--- config.mk ---
export PLATFORM = ihp-sg13g2
export DESIGN_NAME = lsu_mem_adapter
export DESIGN_NICKNAME = d
export VERILOG_FILES = /design/src/rtl/lsu_mem_adapter.sv
export SDC_FILE = /design/constraint.sdc
export NUM_CORES = 1
export LEC_CHECK = 0
export ABC_AREA = 1
export BUFFER_PORTS_ARGS = -buffer_cell sg13g2_buf_4
export CORE_ASPECT_RATIO = 1.2
export CORE_UTILIZATION = 45
export CTS_BUF_LIST = sg13g2_buf_8
export CTS_CLUSTER_DIAMETER = 60
export CTS_CLUSTER_SIZE = 5
export DETAILED_ROUTE_END_ITERATION = 8
export GPL_TIMING_DRIVEN = 0
export HOLD_SLACK_MARGIN = 0.06
export PLACE_DENSITY = 0.72
export SYNTH_ARGS = -nofsm -noshare
export SYNTH_HDL_FRONTEND = slang
export SYNTH_SLANG_ARGS = --single-unit
--- constraint.sdc ---
create_clock -name clk -period 2.7 [get_ports clk]
set_clock_uncertainty 0.05 [all_clocks]
set_input_delay 0.54 -clock clk [delete_from_list [all_inputs] [get_ports clk]]
set_output_delay 0.54 -clock clk [all_outputs]
set_load 0.005 [all_outputs]
--- src/rtl/lsu_mem_adapter.sv ---
// RV32I load/store adapter onto a word-only data memory without byte enables.
// Sub-word stores become a read cycle followed by a separate write cycle.
module lsu_mem_adapter #(
   parameter int DEPTH = 1024,
   parameter int IDX_W = 10
) (
   input  logic        clk,
   input  logic        rst_n,
   input  logic        req_valid,
   output logic        req_ready,
   input  logic        req_we,
   input  logic [2:0]  req_funct3,
   input  logic [31:0] req_addr,
   input  logic [31:0] req_wdata,
   output logic        resp_valid,
   output logic [31:0] resp_rdata,
   output logic        resp_err,
   output logic [31:0] mem_A,
   output logic        mem_WE,
   output logic [31:0] mem_WD,
   input  logic [31:0] mem_RD
);

   typedef enum logic [2:0] {IDLE, LOAD, RMW_RD, WRITE, ERR} state_t;

   state_t            state_q, state_d;
   logic [IDX_W-1:0]  widx_q;
   logic [1:0]        off_q;
   logic [2:0]        funct3_q;
   logic              we_q;
   logic [31:0]       wdata_q;
   logic [31:0]       merge_q, merge_d;
   logic              resp_valid_q, resp_valid_d;
   logic [31:0]       resp_rdata_q, resp_rdata_d;
   logic              resp_err_q, resp_err_d;

   logic              accept, illegal, misal, oor, req_bad;
   logic [7:0]        byte_sel;
   logic [15:0]       half_sel;
   logic [31:0]       load_ext;

   assign req_ready  = (state_q == IDLE);
   assign accept     = req_valid && req_ready;
   assign resp_valid = resp_valid_q;
   assign resp_rdata = resp_rdata_q;
   assign resp_err   = resp_err_q;

   // Memory-side outputs decode straight from state so reset kills mem_WE at once.
   assign mem_A  = {{(32-IDX_W){1'b0}}, widx_q};
   assign mem_WE = (state_q == WRITE);
   assign mem_WD = (state_q != WRITE)      ? 32'd0 :
                   (funct3_q[1:0] == 2'b10) ? wdata_q : merge_q;

   always_comb begin
      illegal = req_we ? !(req_funct3 == 3'b000 || req_funct3 == 3'b001 || req_funct3 == 3'b010)
                       :  (req_funct3 == 3'b011 || req_funct3 == 3'b110 || req_funct3 == 3'b111);
      misal   = (req_funct3[1:0] == 2'b01 && req_addr[0]) ||
                (req_funct3[1:0] == 2'b10 && req_addr[1:0] != 2'b00);
      oor     = (req_addr[31:2] >= 30'(DEPTH));
      req_bad = illegal || misal || oor;
   end

   always_comb begin
      byte_sel = mem_RD[{off_q, 3'b000} +: 8];
      half_sel = off_q[1] ? mem_RD[31:16] : mem_RD[15:0];
      case (funct3_q)
         3'b000:  load_ext = {{24{byte_sel[7]}}, byte_sel};
         3'b100:  load_ext = {24'd0, byte_sel};
         3'b001:  load_ext = {{16{half_sel[15]}}, half_sel};
         3'b101:  load_ext = {16'd0, half_sel};
         default: load_ext = mem_RD;
      endcase
   end

   always_comb begin
      merge_d = mem_RD;
      if (funct3_q[1:0] == 2'b00)
         merge_d[{off_q, 3'b000} +: 8] = wdata_q[7:0];
      else
         merge_d[{off_q[1], 4'b0000} +: 16] = wdata_q[15:0];
   end

   always_comb begin
      state_d      = state_q;
      resp_valid_d = 1'b0;
      resp_rdata_d = 32'd0;
      resp_err_d   = 1'b0;
      case (state_q)
         IDLE: begin
            if (accept) begin
               if (req_bad)                       state_d = ERR;
               else if (!req_we)                  state_d = LOAD;
               else if (req_funct3[1:0] == 2'b10) state_d = WRITE;
               else                               state_d = RMW_RD;
            end
         end
         LOAD: begin
            state_d      = IDLE;
            resp_valid_d = 1'b1;
            resp_rdata_d = load_ext;
         end
         RMW_RD: state_d = WRITE;
         WRITE: begin
            state_d      = IDLE;
            resp_valid_d = 1'b1;
         end
         ERR: begin
            state_d      = IDLE;
            resp_valid_d = 1'b1;
            resp_err_d   = 1'b1;
         end
         default: state_d = IDLE;
      endcase
   end

   always_ff @(posedge clk or negedge rst_n) begin
      if (!rst_n) begin
         state_q      <= IDLE;
         widx_q       <= '0;
         off_q        <= '0;
         funct3_q     <= '0;
         we_q         <= 1'b0;
         wdata_q      <= '0;
         merge_q      <= '0;
         resp_valid_q <= 1'b0;
         resp_rdata_q <= '0;
         resp_err_q   <= 1'b0;
      end else begin
         state_q      <= state_d;
         resp_valid_q <= resp_valid_d;
         resp_rdata_q <= resp_rdata_d;
         resp_err_q   <= resp_err_d;
         if (accept) begin
            widx_q   <= req_addr[IDX_W+1:2];
            off_q    <= req_addr[1:0];
            funct3_q <= req_funct3;
            we_q     <= req_we;
            wdata_q  <= req_wdata;
         end
         if (state_q == RMW_RD)
            merge_q <= merge_d;
      end
   end

endmodule

==> summary.md, run 1 <==
| Metric | Value |
|---|---|
| Hold crit path type | `flop to flop` |
| Worst Path Max Fanout | `8` |
| WL Metal3 | `14.4 mm` |
| Slew at the pin with the worst max-slew slack | `0.300 ns` |
| Worst endpoint required time | `2.11 ns` |
| Final hold slack | `0.245 ns` |
| Pwr Density | `329 nW/um^2` |
| Reg2Reg Depth | `15` |
| Placed Area | `14700 um^2` |
| Insertion delay to the later sink of the worst-skew pair | `0.29 ns` |
| DRT antenna net count | `0` |
| Dominant cell type by area after synthesis | `dfrbpq_1` |
| Peak VDD IR | `7.47 mV` |
| Max-cap viol count | `0` |
| Failing checks | `fanout limit` |
| Post-synthesis cell type count | `27` |
| Share of layout cells above drive strength 1 | `27.4%` |
| Die area | `37700 um^2` |
| Die width | `180 um` |
| Largest cells by area after synthesis | `dfrbpq_1 (50%), a21oi_1 (8.7%), nor2_1 (5.9%), o21ai_1 (5.3%), mux2_1 (4.8%)` |
| Mean Syn Cell Area | `15.5 um^2` |
| Lkg Pwr | `680 nW` |
| Final Hold Viols | `0` |
| Mapped cell area | `11400 um^2` |
| CTS Buffer Depth | `3` |
| Drt initial violations | `485` |
| RSZ-0062 raised after global routing | `no` |
| Synth Register Bits | `116` |
| Post-detailed-route via-to-cell ratio | `6.02` |
| Post-CTS Setup Bufs | `0` |
| Crit start category | `flop` |
| Synth Flop Type | `dfrbpq_1` |
| Simple-gate share of the synthesized area | `16.2%` |
| Core Box Area | `24700 um^2` |
| Initial Util | `46.2%` |
| Gr usage total | `11.3%` |
| Chip height | `209 um` |
| Drt drc | `0` |
| GP Congestion | `0.596` |
| First-pass GRT wire length | `47.7 mm` |
| Metal2 Wirelength | `15.8 mm` |
| Initial antenna violation count | `0` |
| Clk sink count | `116` |
| Post-cts repair resize count | `0` |
| Synthesis Warnings | `1` |
| CTS Hold Bufs | `0` |
| Most instantiated cells after synthesis | `dfrbpq_1 (116), a21oi_1 (109), nor2_1 (93)` |
| Fmax | `461 MHz` |
| Largest family of logic cells by synthesized area | `compound AO/OA/AOI/OAI gates` |
| Post-Route WL | `32.3 mm` |
| PortBufs | `180` |
| Hold path depth | `2` |
| Clk pin slew, worst setup/hold paths | `0.02 ns` |
| Status | `complete, but fails checks` |
| Final cycle utilization of the critical path | `80.3%` |
| Vias in the first global route | `6447` |
| Complex-gate fraction of the synthesized area | `19.1%` |
| # rows | `45` |
| Pre-antenna DRT Iters | `5` |
| Max layer used | `Metal5` |
| Crit end category | `output port` |
| Xor-xnor portion of the synthesized cell area | `0%` |
| Pins Over Slew Limit | `0` |
| Setup violations, final | `0` |
| Drt wl/cell | `30.4 um` |
| Largest net degree at the start of global routing | `17` |
| Metal4 routed WL | `2.12 mm` |
| H-tree depth | `5` |
| Tmin final | `2.17 ns` |
| Tap Cells | `0` |
| Mux share of post-synthesis cell area | `4.78%` |
| Worst Path Class, Setup | `flop to output port` |
| Area Growth Syn to Fin | `39.4%` |
| Top cell type's share of synthesized area | `49.9%` |
| Layout Utilization | `64.4%` |
| Register area share after synthesis | `49.9%` |
| Max-fanout violation count | `1` |
| Final Power | `5.22 mW` |
| CTS tree | `built` |
| Grt ovf | `0` |
| I/O pin total | `203` |
| TNS Setup | `0 ns` |
| Vias | `6408` |
| Antenna Cells | `0` |
| Synthesized instance count | `734` |
| # nets final | `1158` |
| Post-DP HPWL | `26.6 mm` |
| CTS root buf | `buf_8` |
| Num CTS Buffers | `49` |
| Crit path arrival time | `1.58 ns` |
| Cell with the most instances after synthesis | `dfrbpq_1` |
| Finished Cell Area | `15900 um^2` |
| Slew HR | `88.1%` |
-- cell type report --
cell class	count	area [um^2]
fillers	1246	8770
flip-flops and latches	116	5680
multi-input cells	472	4560
repair buffers	249	3110
clock buffers	49	1160
plain buffers	75	738
inverters	70	406
tie cells	22	160
clock inverters	12	65.3
-- per-layer routing --
layer   up-vias  global-route usage (%)
Metal1     3198                       -
Metal2     2940                    28.3
Metal4        6                   0.777
Metal5        -                       0
Metal3      264                    17.6
-- layout by cell type (no fill, tap or decap), types with 30 or more instances in the layout --
cell and n:
buf_8 54, nand2_1 42, dfrbpq_1 116, inv_1 78
mux2_1 30, o21ai_1 66, a21oi_1 109, nor2_1 93
buf_4 187, buf_1 118
-- power breakdown --
part	switching, mW	internal, mW
logic	0.397	0.320
registers	0.0662	2.49
clock network	0.615	1.34
-- metrics by stage --
step	cells	setup slack (ns)
after floorplan	755	1.31
after global placement	935	0.943
after detailed placement	1004	0.667
after CTS	1065	0.528
after global routing	1065	0.394
final	1065	0.531
-- worst paths after layout --
check	startpoint	end	slack, ns
setup / recovery	state_q[2]$_DFFE_PN0P_	mem_WD[8]	0.53
hold / removal	merge_q[30]$_DFFE_PN0P_	merge_q[30]$_DFFE_PN0P_	0.24
setup reg to reg	off_q[1]$_DFFE_PN0P_	resp_rdata[23]$_DFF_PN0_	0.75
hold reg to reg	merge_q[30]$_DFFE_PN0P_	merge_q[30]$_DFFE_PN0P_	0.24
max in group asynchronous	rst_n	resp_rdata[13]$_DFF_PN0_	1.24
min in group asynchronous	rst_n	wdata_q[7]$_DFFE_PN0P_	0.55
-- kinds of logic (layout without fill, tap and decap cells) --
group / after synthesis / after routing
AO/OA/AOI/OAI: 222 / 222
buffers and inverters: 145 / 455
flip-flops: 116 / 116
multiplexers: 30 / 30
other: 1 / 22
AND/OR/NAND/NOR: 220 / 220
-- flip-flops by register name (all words and copies together), names as in the netlist --
signal and flops:
funct3_q 3, wdata_q 32, widx_q 10, state_q 3, resp_valid 1, merge_q 32, resp_err 1, resp_rdata 32
off_q 2
-- critical path, cell delays in order, from the launching register on --
cell and delay [ns]:
dfrbpq_1 0.21, inv_1 0.09, nand2_1 0.10, nor2_2 0.17
buf_1 0.16, buf_1 0.22, o21ai_1 0.09, a21oi_1 0.12
buf_4 0.13
Power figures use the tool's default switching activity.
==> run 2: changes to the inputs <==
- ABC_AREA: 1 -> 0
- PLACE_DENSITY: 0.72 -> 0.76
- clock period: 2.7 -> 1.8 ns (I/O delays scaled with it)
==> summary.md, run 2 <==
| Metric | Value |
|---|---|
| Placed cell count | `822` |
| Post-detailed-route via-to-cell ratio | `6.09` |
| Final hold slack | `0.205 ns` |
| Register area share after synthesis | `52.0%` |
| Switching pwr | `1.46 mW` |
| Slew HR | `88.4%` |
| H-tree depth | `5` |
| Die width | `177 um` |
| CTS tree | `built` |
| Pins Over Slew Limit | `0` |
| Core Box Area | `23600 um^2` |
| Most frequent cells in the layout | `buf_4 (198), dfrbpq_1 (116), mux2_1 (97), nand2_1 (90), buf_1 (79)` |
| Share of layout cells above drive strength 1 | `32.8%` |
| Largest net degree at the start of global routing | `17` |
| Crit start category | `flop` |
| CTS Hold Bufs | `0` |
| Fin cells | `886` |
| CTS Buffer Depth | `3` |
| Sw Ratio | `19.0%` |
| Insertion delay to the later sink of the worst-skew pair | `0.29 ns` |
| Pre-antenna DRT Iters | `5` |
| Cell with the most instances after synthesis | `dfrbpq_1` |
| Tap Cells | `0` |
| Tmin final | `1.73 ns` |
| Final Hold Viols | `0` |
| Finished Cell Area | `15400 um^2` |
| Top cell type's share of synthesized area | `52.0%` |
| Setup violations, final | `0` |
| Post-synthesis cell type count | `31` |
| Placed Area | `14100 um^2` |
| Clock share of power | `38.2%` |
| Slew at the pin with the worst max-slew slack | `0.290 ns` |
| Dominant cell type by area after synthesis | `dfrbpq_1` |
| Antenna Cells | `0` |
| Drt wl/cell | `32.2 um` |
| Max-cap viol count | `0` |
| Vias | `5396` |
| Clk sink count | `116` |
| Drt initial violations | `293` |
| Peak VDD IR | `7.18 mV` |
| Drt drc | `0` |
| Crit path arrival time | `1.32 ns` |
| GP Congestion | `0.570` |
| PortBufs | `180` |
| Sequential Power Share | `48.4%` |
| Chip height | `206 um` |
| Crit end category | `output port` |
| Worst endpoint required time | `1.39 ns` |
| Final Power | `7.65 mW` |
| Clk pin slew, worst setup/hold paths | `0.02 ns` |
| Fmax | `579 MHz` |
| Num CTS Buffers | `49` |
| RSZ-0062 raised after global routing | `yes` |
| Mapped cell area | `10900 um^2` |
| Commonest non-fill, non-tap cell in the layout | `buf_4` |
| Final cycle utilization of the critical path | `96.0%` |
| Worst Path Class, Setup | `flop to output port` |
| Initial Util | `46.4%` |
| Gr usage total | `10.5%` |
| Max-fanout violation count | `1` |
| # nets final | `979` |
| Synthesized instance count | `570` |
| DRT antenna net count | `0` |
| Post-Route WL | `28.5 mm` |
| Failing checks | `fanout limit` |
| Vias in the first global route | `5587` |
| Mean Syn Cell Area | `19.2 um^2` |
| Hold crit path type | `input port to flop` |
| Synth Flop Type | `dfrbpq_1` |
| CTS root buf | `buf_8` |
| Grt ovf | `0` |
| Pwr Density | `497 nW/um^2` |
| Status | `complete, but fails checks` |
| Internal power | `6.19 mW` |
| Lkg Pwr | `660 nW` |
| Most instantiated cells after synthesis | `dfrbpq_1 (116), mux2_1 (97), nand2_1 (90)` |
| Initial antenna violation count | `0` |
| Synthesis Warnings | `1` |
| Largest cells by area after synthesis | `dfrbpq_1 (52%), mux2_1 (16%), nand2_1 (6.0%), a21oi_1 (4.6%), buf_1 (2.5%)` |
| I/O pin total | `203` |
| Synth Register Bits | `116` |
| # rows | `44` |
| Die area | `36500 um^2` |
| Logic pwr share | `13.4%` |
| Worst Path Max Fanout | `5` |
| Post-DP HPWL | `23.5 mm` |
| Area Growth Syn to Fin | `40.6%` |
| First-pass GRT wire length | `42.1 mm` |
==> run 2: changes by cell type in the layout (fill, tap and decap cells not counted), moves of 10 or more <==
cell	before	now
inv_1	78	39
mux2_1	30	97
nor2_2	15	2
a21o_1	0	19
buf_1	118	79
nor2_1	93	3
a22oi_1	26	16
a21oi_1	109	55
nor3_1	29	2
nand3_1	13	0
buf_4	187	198
nand2_1	42	90
o21ai_1	66	5
==> run 2: repair_timing <==
action                     in CTS  in global routing
setup buffers                   2                  1
setup endpoints to repair      26                 31
resized for setup               4                 16
pin swaps                       1                  0
==> run 2: final cells by class <==
| type | count | area (um^2) |
|---|---|---|
| Clock inverter | 12 | 65.3 |
| Buffer | 72 | 902 |
| Tie cell | 22 | 160 |
| Clock buffer | 49 | 1160 |
| Sequential cell | 116 | 5680 |
| Timing Repair Buffer | 234 | 3060 |
| Multi-Input combinational cell | 353 | 4190 |
| Inverter | 28 | 154 |
| Fill cell | 1106 | 8180 |
==> run 2: kinds of logic after synthesis <==
| group | count (synthesis) | share of synthesized area, % |
|---|---|---|
| AND/OR/NAND/NOR | 135 | 10.0 |
| AO/OA/AOI/OAI | 121 | 12.2 |
| flip-flops | 116 | 52.0 |
| buffers and inverters | 100 | 9.58 |
| multiplexers | 97 | 16.1 |
| other | 1 | 0.0664 |
==> run 2: critical path: stages, from the launching register on <==
cell      delay (ns)
dfrbpq_1        0.21
nor2b_2         0.16
nand2_2         0.15
buf_1           0.10
buf_1           0.10
a21oi_1         0.16
buf_4           0.15
==> run 2: path summary, 6_finish.rpt <==
check                                     endpoint  slack (ns)  cells after the start                    start
hold / removal             wdata_q[21]$_DFFE_PN0P_        0.21                      2            req_wdata[21]
max in group asynchronous    widx_q[6]$_DFFE_PN0P_        0.58                      5                    rst_n
setup / recovery                         mem_WD[0]        0.07                      6   state_q[0]$_DFFE_PN0P_
hold reg to reg            merge_q[27]$_DFFE_PN0P_        0.26                      1  merge_q[27]$_DFFE_PN0P_
min in group asynchronous   wdata_q[8]$_DFFE_PN0P_        0.36                      2                    rst_n
setup reg to reg           merge_q[26]$_DFFE_PN0P_        0.18                      8  funct3_q[0]$_DFFE_PN0P_
==> run 2: per-layer routing <==
metal	share of wire (%)	routed length (um)	track usage, %	vias up
Metal1	-	-	-	2651
Metal4	6.8	1930	1.11	4
Metal3	43	12200	15.6	237
Metal5	0.095	27	0	-
Metal2	50	14400	26.4	2504
==> run 2: per-stage QoR <==
| step | setup TNS [ns] | setup slack, ns | util (%) |
|---|---|---|---|
| floorplan | 0 | 0.690 | - |
| detailed placement | -0.771 | -0.0626 | 59.7 |
| finish | 0 | 0.0723 | 65.3 |
| global placement | 0 | 0.362 | 58.1 |
| CTS | 0 | 0.000726 | 65.0 |
| global route | -0.0400 | -0.0239 | 65.3 |
==> run 2: power groups by stage <==
stage / clock network, mW / registers, mW / logic, mW
after global placement: 0 / 3.72 / 0.925
after detailed placement: 0 / 3.72 / 0.992
final: 2.92 / 3.70 / 1.02
after CTS: 2.93 / 3.70 / 0.999
after floorplan: 0 / 3.69 / 0.611
after global routing: 3.08 / 3.71 / 1.09
==> run 3: changes to the inputs <==
- RECOVER_POWER: default -> 50
==> summary.md, run 3 (same netlist as run 2, synthesis figures left out) <==
| Metric | Value |
|---|---|
| Status | `complete, but fails checks` |
| Placed cell count | `822` |
| Final cycle utilization of the critical path | `95.5%` |
| Worst Path Max Fanout | `8` |
| First-pass GRT wire length | `42.1 mm` |
| Post-DP HPWL | `23.5 mm` |
| Die area | `36500 um^2` |
| Crit start category | `flop` |
| Grt ovf | `0` |
| Clk sink count | `116` |
| Gr usage total | `10.5%` |
| Layout Utilization | `65.1%` |
| Vias in the first global route | `5587` |
| Reg2Reg Setup Slack | `0.16 ns` |
| Post-Route WL | `28.5 mm` |
| DRT antenna net count | `0` |
| Most frequent cells in the layout | `buf_4 (152), dfrbpq_1 (116), mux2_1 (97), nand2_1 (90), buf_1 (84)` |
| Final Hold Viols | `0` |
| Sequential Power Share | `48.5%` |
| Pre-antenna DRT Iters | `4` |
| Hold worst-path end | `wdata_q[21]$_DFFE_PN0P_` |
| Crit path arrival time | `1.31 ns` |
| Core Box Area | `23600 um^2` |
| Hold path depth | `2` |
| # rows | `44` |
| Pins Over Slew Limit | `0` |
| Reg2Reg Depth | `8` |
| CTS Buffer Depth | `3` |
| Drt wl/cell | `32.2 um` |
| Slew at the pin with the worst max-slew slack | `0.289 ns` |
| Drt drc | `0` |
| Worst endpoint required time | `1.39 ns` |
| Num CTS Buffers | `49` |
| Sw Ratio | `19.0%` |
| Capturing point of the worst reg2reg path | `merge_q[26]$_DFFE_PN0P_` |
| Die width | `177 um` |
| Fmax | `582 MHz` |
| CTS Hold Bufs | `0` |
| I/O pin total | `203` |
| Max-fanout violation count | `1` |
| Initial antenna violation count | `0` |
| Logic pwr share | `13.3%` |
| Peak VDD IR | `7.18 mV` |
| GP Congestion | `0.570` |
| Lkg Pwr | `654 nW` |
| Pwr Density | `498 nW/um^2` |
| Antenna Cells | `0` |
| CTS tree | `built` |
| Finished Cell Area | `15300 um^2` |
| Worst Path Class, Setup | `flop to output port` |
| PortBufs | `180` |
| TNS Setup | `0 ns` |
| Tmin final | `1.72 ns` |
| Share of layout cells above drive strength 1 | `27.4%` |
| Clk pin slew, worst setup/hold paths | `0.02 ns` |
| Max-cap viol count | `0` |
| Commonest non-fill, non-tap cell in the layout | `buf_4` |
| Largest net degree at the start of global routing | `17` |
| Initial Util | `46.4%` |
| Crit end category | `output port` |
| Post-detailed-route via-to-cell ratio | `6.07` |
| Clock share of power | `38.2%` |
| Chip height | `206 um` |
| Hold crit path type | `input port to flop` |
| RSZ-0062 raised after global routing | `yes` |
| Vias | `5379` |
| # nets final | `979` |
| CTS root buf | `buf_8` |
| Switching pwr | `1.45 mW` |
| H-tree depth | `5` |
| Fillcell total | `1109` |
| Internal power | `6.18 mW` |
| Slew HR | `88.5%` |
| HP Start | `req_wdata[21]` |
| Insertion delay to the later sink of the worst-skew pair | `0.29 ns` |
| Drt initial violations | `308` |
| Setup violations, final | `0` |
| Tap Cells | `0` |
| Final hold slack | `0.205 ns` |
| Area Growth Syn to Fin | `40.3%` |
| Reg2reg start | `funct3_q[0]$_DFFE_PN0P_` |
| Placed Area | `14100 um^2` |
| Fin cells | `886` |
| Failing checks | `fanout limit` |
-- run 3: metrics by stage --
step           power (mW)  setup slack [ns]
5_1_grt              7.88           -0.0239
6_report             7.64            0.0813
4_1_cts              7.64          0.000726
3_3_place_gp         4.65             0.362
3_5_place_dp         4.72           -0.0626
2_1_floorplan        4.30             0.690
-- run 3: worst max path at each step --
stage / start / to / slack, ns / depth (start not counted)
4_1_cts: funct3_q[1]$_DFFE_PN0P_ / mem_WD[30] / 0.0007 / 8
3_3_place_gp: state_q[0]$_DFFE_PN0P_ / mem_WD[13] / 0.36 / 5
6_report: funct3_q[1]$_DFFE_PN0P_ / mem_WD[13] / 0.08 / 8
2_1_floorplan: funct3_q[0]$_DFFE_PN0P_ / mem_WD[10] / 0.69 / 6
5_1_grt: funct3_q[1]$_DFFE_PN0P_ / mem_WD[13] / -0.02 / 8
3_5_place_dp: req_valid / wdata_q[29]$_DFFE_PN0P_ / -0.06 / 9
-- run 3: what timing repair did --
action	CTS	global route
setup endpoints to repair	26	31
pin swaps	1	0
resized for setup	4	16
setup buffers	2	1
gates cloned	0	0
endpoints found under the hold margin	0	0
-- run 3: worst max-delay path, cell delays in order, from the launching register on --
cell      delay [ns]
dfrbpq_1        0.18
buf_8           0.09
nor2b_1         0.10
buf_4           0.12
buf_2           0.09
buf_4           0.11
nand2_1         0.07
a21oi_1         0.12
buf_4           0.12
-- run 3: cell type report --
cell class	count	area, um^2	area share, %
inverters	28	154	1.01
clock inverters	12	65.3	0.426
multi-input cells	353	4190	27.3
plain buffers	72	878	5.73
repair buffers	234	3050	19.9
flip-flops and latches	116	5680	37.1
clock buffers	49	1160	7.54
tie cells	22	160	1.04
-- run 3: layer usage --
metal | wire (um) | track usage, %
Metal3 | 12100 | 15.6
Metal2 | 14400 | 26.4
Metal5 | 32 | 0
Metal4 | 1990 | 1.11
-- run 3: power by group through the flow --
stage	clock network (mW)	registers (mW)	logic [mW]
CTS	2.93	3.70	0.999
floorplan	0	3.69	0.611
global placement	0	3.72	0.925
global route	3.08	3.71	1.09
finish	2.92	3.70	1.02
detailed placement	0	3.72	0.992
